===== src/rtl/vga_timing_gen_if.sv =====
// rtl/vga_timing_gen_if.sv - raster timing bundle between the VGA timing generator and its consumers
//
// Signals:
//   pix_en      pixel-rate enable into the generator
//   pos_x/pos_y registered raster coordinate (11 bits each)
//   display_en  active-area qualifier for pos_x/pos_y
//   hsync/vsync sync pins, already at their configured polarity
//   line_start  one-clock pulse on the cycle pos_x becomes 0
//   frame_start one-clock pulse on the cycle the raster becomes (0,0)
//   frame_cnt   frames since reset (only when VGA_FRAME_CNT_EN is defined)
//
// Modports: master = timing generator, slave = raster consumer.
interface vga_timing_gen_if;
  logic        pix_en;
  logic [10:0] pos_x;
  logic [10:0] pos_y;
  logic        display_en;
  logic        hsync;
  logic        vsync;
  logic        line_start;
  logic        frame_start;
`ifdef VGA_FRAME_CNT_EN
  logic [7:0]  frame_cnt;

  modport master (
    input  pix_en,
    output pos_x, pos_y, display_en, hsync, vsync, line_start, frame_start, frame_cnt
  );
  modport slave (
    output pix_en,
    input  pos_x, pos_y, display_en, hsync, vsync, line_start, frame_start, frame_cnt
  );
`else
  modport master (
    input  pix_en,
    output pos_x, pos_y, display_en, hsync, vsync, line_start, frame_start
  );
  modport slave (
    output pix_en,
    input  pos_x, pos_y, display_en, hsync, vsync, line_start, frame_start
  );
`endif
endinterface


===== src/rtl/vga_timing_gen.sv =====
// rtl/vga_timing_gen.sv - free-running VGA raster timing generator (default 1280x1024@60)
//
// Ports:
//   clk    system clock
//   rst_n  asynchronous active-low reset (deassertion synchronised externally)
//   vga    vga_timing_gen_if.master: pix_en in; pos_x, pos_y, display_en,
//          hsync, vsync, line_start, frame_start (and frame_cnt) out
//
// Optional feature: define VGA_FRAME_CNT_EN to add the 8-bit frame counter.
//
// Every output is a flop loaded from the next-state counter values, so the
// qualifiers and pulses always describe the coordinate presented alongside
// them. Reset parks the raster on its last pixel, so the first enabled cycle
// wraps to (0,0) and raises both start pulses.
module vga_timing_gen #(
  parameter int H_VIS  = 1280,
  parameter int H_FP   = 48,
  parameter int H_SYNC = 112,
  parameter int H_BP   = 248,
  parameter int V_VIS  = 1024,
  parameter int V_FP   = 1,
  parameter int V_SYNC = 3,
  parameter int V_BP   = 38,
  parameter bit H_POL  = 1'b1,
  parameter bit V_POL  = 1'b1
) (
  input logic             clk,
  input logic             rst_n,
  vga_timing_gen_if.master vga
);

  localparam int H_TOTAL = H_VIS + H_FP + H_SYNC + H_BP;
  localparam int V_TOTAL = V_VIS + V_FP + V_SYNC + V_BP;

  localparam logic [10:0] H_LAST   = 11'(H_TOTAL - 1);
  localparam logic [10:0] V_LAST   = 11'(V_TOTAL - 1);
  localparam logic [10:0] H_ACT    = 11'(H_VIS);
  localparam logic [10:0] V_ACT    = 11'(V_VIS);
  localparam logic [10:0] HS_FIRST = 11'(H_VIS + H_FP);
  localparam logic [10:0] HS_LAST  = 11'(H_VIS + H_FP + H_SYNC - 1);
  localparam logic [10:0] VS_FIRST = 11'(V_VIS + V_FP);
  localparam logic [10:0] VS_LAST  = 11'(V_VIS + V_FP + V_SYNC - 1);

  if (H_TOTAL > 2048 || V_TOTAL > 2048) begin : g_bad_totals
    $error("vga_timing_gen: raster totals exceed the 11-bit counters");
  end

  logic [10:0] pos_x_q, pos_y_q;
  logic [10:0] x_nxt, y_nxt;
  logic        wrap_x, wrap_y;
  logic        display_en_q, hsync_q, vsync_q, line_start_q, frame_start_q;

  always_comb begin
    wrap_x = (pos_x_q == H_LAST);
    wrap_y = (pos_y_q == V_LAST);
    x_nxt  = wrap_x ? 11'd0 : pos_x_q + 11'd1;
    y_nxt  = pos_y_q;
    if (wrap_x) begin
      y_nxt = wrap_y ? 11'd0 : pos_y_q + 11'd1;
    end
  end

  always_ff @(posedge clk or negedge rst_n) begin
    if (!rst_n) begin
      pos_x_q       <= H_LAST;
      pos_y_q       <= V_LAST;
      display_en_q  <= 1'b0;
      hsync_q       <= ~H_POL;
      vsync_q       <= ~V_POL;
      line_start_q  <= 1'b0;
      frame_start_q <= 1'b0;
    end else begin
      // Pulses are single-cycle; levels hold unless the raster advances.
      line_start_q  <= 1'b0;
      frame_start_q <= 1'b0;
      if (vga.pix_en) begin
        pos_x_q       <= x_nxt;
        pos_y_q       <= y_nxt;
        display_en_q  <= (x_nxt < H_ACT) && (y_nxt < V_ACT);
        hsync_q       <= ((x_nxt >= HS_FIRST) && (x_nxt <= HS_LAST)) ? H_POL : ~H_POL;
        // y_nxt only moves on a line wrap, so vsync can only change with pos_y.
        vsync_q       <= ((y_nxt >= VS_FIRST) && (y_nxt <= VS_LAST)) ? V_POL : ~V_POL;
        line_start_q  <= wrap_x;
        frame_start_q <= wrap_x && wrap_y;
      end
    end
  end

`ifdef VGA_FRAME_CNT_EN
  logic [7:0] frame_cnt_q;

  // Counts on the same edge that raises frame_start, so frame 1 reads 1.
  always_ff @(posedge clk or negedge rst_n) begin
    if (!rst_n) begin
      frame_cnt_q <= 8'd0;
    end else if (vga.pix_en && wrap_x && wrap_y) begin
      frame_cnt_q <= frame_cnt_q + 8'd1;
    end
  end

  assign vga.frame_cnt = frame_cnt_q;
`endif

  assign vga.pos_x       = pos_x_q;
  assign vga.pos_y       = pos_y_q;
  assign vga.display_en  = display_en_q;
  assign vga.hsync       = hsync_q;
  assign vga.vsync       = vsync_q;
  assign vga.line_start  = line_start_q;
  assign vga.frame_start = frame_start_q;

endmodule

===== src/flat_wrapper.sv =====
// flat-port wrapper written by rule: the top's interface ports become plain ports
module vga_timing_gen_flat 
#(
  parameter int H_VIS  = 1280,
  parameter int H_FP   = 48,
  parameter int H_SYNC = 112,
  parameter int H_BP   = 248,
  parameter int V_VIS  = 1024,
  parameter int V_FP   = 1,
  parameter int V_SYNC = 3,
  parameter int V_BP   = 38,
  parameter bit H_POL  = 1'b1,
  parameter bit V_POL  = 1'b1
)
  (clk, rst_n, vga_pix_en, vga_pos_x, vga_pos_y, vga_display_en, vga_hsync, vga_vsync, vga_line_start, vga_frame_start);
  vga_timing_gen_if vga_i ();
  input logic clk;
  input logic rst_n;
  input wire logic [$bits(vga_i.pix_en)-1:0] vga_pix_en;
  output wire logic [$bits(vga_i.pos_x)-1:0] vga_pos_x;
  output wire logic [$bits(vga_i.pos_y)-1:0] vga_pos_y;
  output wire logic [$bits(vga_i.display_en)-1:0] vga_display_en;
  output wire logic [$bits(vga_i.hsync)-1:0] vga_hsync;
  output wire logic [$bits(vga_i.vsync)-1:0] vga_vsync;
  output wire logic [$bits(vga_i.line_start)-1:0] vga_line_start;
  output wire logic [$bits(vga_i.frame_start)-1:0] vga_frame_start;
  assign vga_i.pix_en = vga_pix_en;
  assign vga_pos_x = vga_i.pos_x;
  assign vga_pos_y = vga_i.pos_y;
  assign vga_display_en = vga_i.display_en;
  assign vga_hsync = vga_i.hsync;
  assign vga_vsync = vga_i.vsync;
  assign vga_line_start = vga_i.line_start;
  assign vga_frame_start = vga_i.frame_start;
  vga_timing_gen #(.H_VIS(H_VIS), .H_FP(H_FP), .H_SYNC(H_SYNC), .H_BP(H_BP), .V_VIS(V_VIS), .V_FP(V_FP), .V_SYNC(V_SYNC), .V_BP(V_BP), .H_POL(H_POL), .V_POL(V_POL)) u_core (.clk(clk), .rst_n(rst_n), .vga(vga_i));
endmodule

===== config.mk =====
export PLATFORM = ihp-sg13g2
export DESIGN_NAME = vga_timing_gen_flat
export DESIGN_NICKNAME = d
export VERILOG_FILES = /design/src/rtl/vga_timing_gen_if.sv /design/src/rtl/vga_timing_gen.sv /design/src/flat_wrapper.sv
export SDC_FILE = /design/constraint.sdc
export NUM_CORES = 1
export LEC_CHECK = 0
export BUFFER_PORTS_ARGS = -buffer_cell sg13g2_buf_2
export CORE_ASPECT_RATIO = 0.8
export CORE_MARGIN = 35
export CORE_UTILIZATION = 40
export DETAILED_ROUTE_END_ITERATION = 16
export PLACE_DENSITY_LB_ADDON = 0.2
export SLEW_MARGIN = 10
export SYNTH_ARGS = -nofsm -noshare
export SYNTH_HDL_FRONTEND = slang
export SYNTH_SLANG_ARGS = --single-unit

===== constraint.sdc =====
create_clock -name clk -period 1.2 [get_ports clk]
set_clock_uncertainty 0.2 [all_clocks]
set_input_delay 0 -clock clk [delete_from_list [all_inputs] [get_ports clk]]
set_output_delay 0 -clock clk [all_outputs]
set_load 0.01 [all_outputs]

# ---- Yosys cells after proc, flatten, opt, wreduce, memory -nomap -nowiden
# Cells that the tools add are included.
dict set report totals {
  input_bits 3
  output_inout_bits 27
  ff_bits 27
}
dict set report op_classes {
  reduce_logical 4
  n_eq_ne 2
  muxes 7
  add_sub_neg 2
  n_lt_le_gt_ge 6
}
# operator n
set ops {}
lappend ops {{$mux 11} 3}
lappend ops {{$add 11x1->11 const B} 2}
lappend ops {{$eq 11x11->1 const B} 2}
lappend ops {{$ge 11x11->1 const B} 2}
lappend ops {{$le 11x11->1 const B} 2}
lappend ops {{$lt 11x11->1 const B} 2}
lappend ops {{$logic_and 1x1->1} 4}
lappend ops {{$mux 1} 4}

# ---- Logic depth before layout (Yosys ltp)
dict set report logic_depth {
  word_depth 6
  depth_mapped 6
}

# ---- Least setup slack after synthesis
# No wires, ideal clock.
dict set report synth_path {
  path_kind {reg-to-reg}
  startpoint {register u_core.pos_x_q[8] (netlist: u_core.vga.pos_x[8])}
  endpoint {register u_core.pos_y_q[9] (netlist: u_core.vga.pos_y[9])}
  arrival_time_ns 1.024
  path_buffers 1
  slack_ns -0.148
  stages_incl_launch_ff 7
  required_ns 0.876
  synth_period_minus_slack_ns 1.348
  cell_sequence {dfrbpq_1 nor4_2 and3_1 buf_8 and4_1 nand3_1 xnor2_1}
}
dict set report synth_via {
  elab_chain_len 2
}
# item line_no
set synth_rtl {}
lappend synth_rtl {{from (decl)} vga_timing_gen.sv:48} ;# logic [10:0] pos_x_q, pos_y_q;
lappend synth_rtl {{from (signal assigned)} vga_timing_gen.sv:77} ;# pos_x_q <= x_nxt;
lappend synth_rtl {{$eq 11x11->1} vga_timing_gen.sv:54} ;# wrap_x = (pos_x_q == H_LAST);
lappend synth_rtl {{$mux 11} vga_timing_gen.sv:58} ;# if (wrap_x) begin
lappend synth_rtl {{to (signal assigned)} vga_timing_gen.sv:78} ;# pos_y_q <= y_nxt;
lappend synth_rtl {{to (decl)} vga_timing_gen.sv:48}
# No other way between the ends.
# A chain may end at the register's enable or synchronous reset.

# ---- Worst setup path after layout
dict set report layout_path {
  startpoint {register u_core.pos_y_q[2] (netlist: u_core.vga.pos_y[2])}
  endpoint {register u_core.pos_y_q[8] (netlist: u_core.vga.pos_y[8])}
}
dict set report layout_via {
  elab_chain_len 3
  elab_cells_between_ends 4
  cone_classes {1 x add/sub; 1 x eq/ne; 2 x mux}
}
# item line_no
set layout_rtl {}
lappend layout_rtl {{$add 11x1->11 / $eq 11x11->1 (equally long branches)} {vga_timing_gen.sv:59, vga_timing_gen.sv:55}}
lappend layout_rtl {{$mux 11 *} vga_timing_gen.sv:59} ;# y_nxt = wrap_y ? 11'd0 : pos_y_q + 11'd1;
lappend layout_rtl {{$mux 11 *} vga_timing_gen.sv:58}
# Every way passes the cells marked *; elsewhere a longest branch is shown, timed or not.

==> impl_metrics.tcl <==
set metrics [dict create \
    p_clk_share_pct 12.8 \
    cts_inserted_buffers 5 \
    peakVddDrop_uv 9290 \
    hold_ws_ns 0.113 \
    rows 18 \
    wl_metal2_um 3280 \
    nWellTaps 0 \
    routed_wl_um 6120 \
    r2r_slack_ns -0.15 \
    status "finished, violations left" \
    final_util_pct 58.3 \
    cp_data_required_time_ns 1.08 \
    yosysUniqueCellTypes 30 \
    clockBufferDepth 2 \
    grt_max_degree 9 \
    vias 1447 \
    hold_path.class "flop to flop" \
    worstPathMaxFanout 3 \
    grt_pass1_wl_um 9380 \
    drc 0 \
    critPathCaptureType "flop" \
    power_mw 2.85 \
    multi_input_area_um2 1260 \
    fin_crit_ns 1.35 \
    htree_levels 2 \
    synth_top_area_cell "dfrbpq_1" \
    swShare_pct 26.9 \
    synth_top_area_share_pct 49.7 \
    routedWlPerCell_um 23.8 \
    metal3_length_um 2680 \
    max_cap_viol_count 0 \
    synthTopCellsByArea "dfrbpq_1 (50%), xnor2_1 (5.5%), nor4_2 (4.1%)" \
    antenna_found_initial 0 \
    p_leak_nw 176 \
    hold_viol 0 \
    ant_nets 0 \
    fin_crit_sh_pct 113 \
    worstSetupPathType "flop to flop" \
    highest_layer "Metal4" \
    finalInstanceArea_um2 3600 \
    place_hpwl_um 4790 \
    cts_root_buffer "buf_4" \
    switchingPower_mw 0.768 \
    gp_congestion 0.491 \
    die_w_um 161 \
    dr.pass1.iters 4 \
    violations "negative setup slack" \
    worst_slew_pin_slew_ns 0.229 \
    postSynthCellCount 155 \
    fanout_violations 0 \
    die_area_um2 23000 \
    combPwrFrac_pct 31.9 \
    dr_wl_metal4_um 165 \
    numPortBuffers 29 \
    relSlewSlack_pct 90.9 \
    grt_pass1_vias 1497 \
    r2r_start "u_core.vga.pos_y[2]$_DFFE_PN0P_" \
    grt-ovfl-total 0 \
    yosysSeqAreaShare_pct 49.7 \
    clk_latency_ns 0.19 \
    fillers 358 \
    yosys_warnings 1 \
    power_density_nw_per_um2 792 \
    clock.fmax_ghz 0.740 \
    cp-start-kind "flop" \
    ys_ff_latch 27 \
    final-setup-viol-count 19 \
    seqPwrFrac_pct 55.3 \
    post_synth.cell_area_avg_um2 17.2 \
    num_antenna_cells 0 \
    initial_core_util_pct 43.1 \
    nNetsFinal 259 \
    grt_setup_unrepaired "true" \
    coreArea_um2 6170 \
    grt_util_all_layers_pct 3.54 \
    netlist_area_um2 2660 \
    drt_iter0_drc 69 \
    io_pins 30 \
    syn_to_final_growth_pct 35.3 \
    regArea_um2 1340 \
    die_h_um 143 \
    dp_slack_ns -0.174 \
    drive_above_1_share_pct 31.5 \
    crit_start "u_core.vga.pos_y[2]$_DFFE_PN0P_" \
    cts_tree "built" \
    drv_slew 0 \
    syn-num-nets 158 \
    via_per_inst 5.63 \
    placed_area_um2 3300 \
    cp.arrival_ns 1.23 \
    path_clk_slew_ns 0.05 \
    cts.sinks 27 \
    internal_power_mw 2.08 \
    timing.final.ws_setup_ns -0.152 \
    hold_start "u_core.vga.display_en$_DFFE_PN0P_" \
]
-- power by group through the flow --
stage | clock network, mW | registers, mW | logic, mW
floorplan | 0 | 1.66 | 0.346
global placement | 0 | 1.58 | 0.830
detailed placement | 0 | 1.58 | 0.851
CTS | 0.374 | 1.57 | 0.932
global route | 0.405 | 1.59 | 1.01
finish | 0.364 | 1.58 | 0.910
-- Yosys cell counts --
master	n
a21o_1	3
a21oi_1	9
a221oi_1	2
a22oi_1	1
and2_1	2
and3_1	2
and4_1	2
buf_1	1
buf_4	2
buf_8	1
dfrbpq_1	27
inv_1	17
mux2_1	4
nand2_1	11
nand2_2	1
nand2b_1	1
nand3_1	7
nand3b_1	1
nand4_1	2
nor2_1	11
nor2b_1	2
nor3_1	6
nor3_2	2
nor4_1	3
nor4_2	5
o21ai_1	12
or2_1	1
or3_1	4
xnor2_1	10
xor2_1	3
-- through the flow --
stage	TNS (ns)	cells
detailed placement	-2.22	236
finish	-2.02	257
global placement	-1.72	236
global route	-3.68	257
CTS	-1.99	255
floorplan	-0.539	155
-- cells in the final DEF, fill, tap and decap left out --
cell type	synthesis	final
or3_1	4	4
nand2_2	1	5
buf_2	0	41
nor2b_1	2	2
dfrbpq_1	27	17
inv_1	17	17
nor3_1	6	3
dlygate4sd3_1	0	2
nand2b_1	1	1
nor4_2	5	6
and4_1	2	2
a21oi_2	0	4
nor3_2	2	5
nand2_1	11	7
nor4_1	3	2
and3_2	0	1
a22oi_1	1	1
nand3_1	7	7
or2_1	1	1
a221oi_1	2	2
and3_1	2	1
buf_4	2	6
nor2_2	0	2
nand3b_1	1	1
buf_1	1	56
nor2_1	11	9
o21ai_1	12	12
inv_2	0	1
a21oi_1	9	5
xor2_1	3	3
nand4_1	2	2
mux2_1	4	4
a21o_1	3	3
xnor2_1	10	10
and2_1	2	2
dfrbpq_2	0	10
-- layer usage --
| metal | vias up | GRT usage, % |
|---|---|---|
| Metal5 | - | 0 |
| Metal4 | 0 | 0 |
| Metal3 | 36 | 5.74 |
| Metal2 | 649 | 8.78 |
| Metal1 | 762 | - |
-- path summary, 6_finish.rpt --
path	endpoint	cells after the start
min in group asynchronous	u_core.vga.pos_y[2]$_DFFE_PN0P_	2
min reg2reg	u_core.vga.display_en$_DFFE_PN0P_	2
max in group asynchronous	u_core.vga.frame_start$_DFF_PN0_	3
min	u_core.vga.display_en$_DFFE_PN0P_	2
max reg2reg	u_core.vga.pos_y[8]$_DFFE_PN0P_	7
max	u_core.vga.pos_y[8]$_DFFE_PN0P_	7
-- cells by family after synthesis --
| group | Yosys count | synth area share (%) |
|---|---|---|
| AND/OR/NAND/NOR | 63 | 24.7 |
| AO/OA/AOI/OAI | 27 | 10.1 |
| flip-flops | 27 | 49.7 |
| buffers and inverters | 21 | 5.73 |
| XOR/XNOR | 13 | 7.09 |
| multiplexers | 4 | 2.73 |
-- layout make-up --
type | count | area share [%]
inverter | 17 | 2.62
multi-input combinational | 107 | 35.1
timing repair buffer | 98 | 22.5
clock inverter | 1 | 0.151
clock buffer | 7 | 2.42
sequential | 27 | 37.2
-- what timing repair did --
action / 4_1_cts / 5_1_grt
resized for setup: 16 / 12
setup buffers: 9 / 6
gates cloned: 0 / 0
endpoints found under the hold margin: 20 / 0
hold buffers: 2 / 0
setup endpoints to repair: 20 / 22
pin swaps: 13 / 11
-- state kept, by name, summed over array words and instances, names as in the netlist --
signal / flops
u_core.vga.display_en: 1
u_core.vga.line_start: 1
u_core.vga.vsync: 1
u_core.vga.pos_y: 11
u_core.vga.pos_x: 11
u_core.vga.frame_start: 1
u_core.vga.hsync: 1
-- worst max-delay path, stage by stage (launching register included) --
cell	delay, ns
dfrbpq_2	0.20
buf_1	0.07
nand3b_1	0.17
nor4_2	0.15
and4_1	0.23
buf_1	0.09
nand2_2	0.05
xnor2_1	0.09
(Power assumes the default switching activity.)
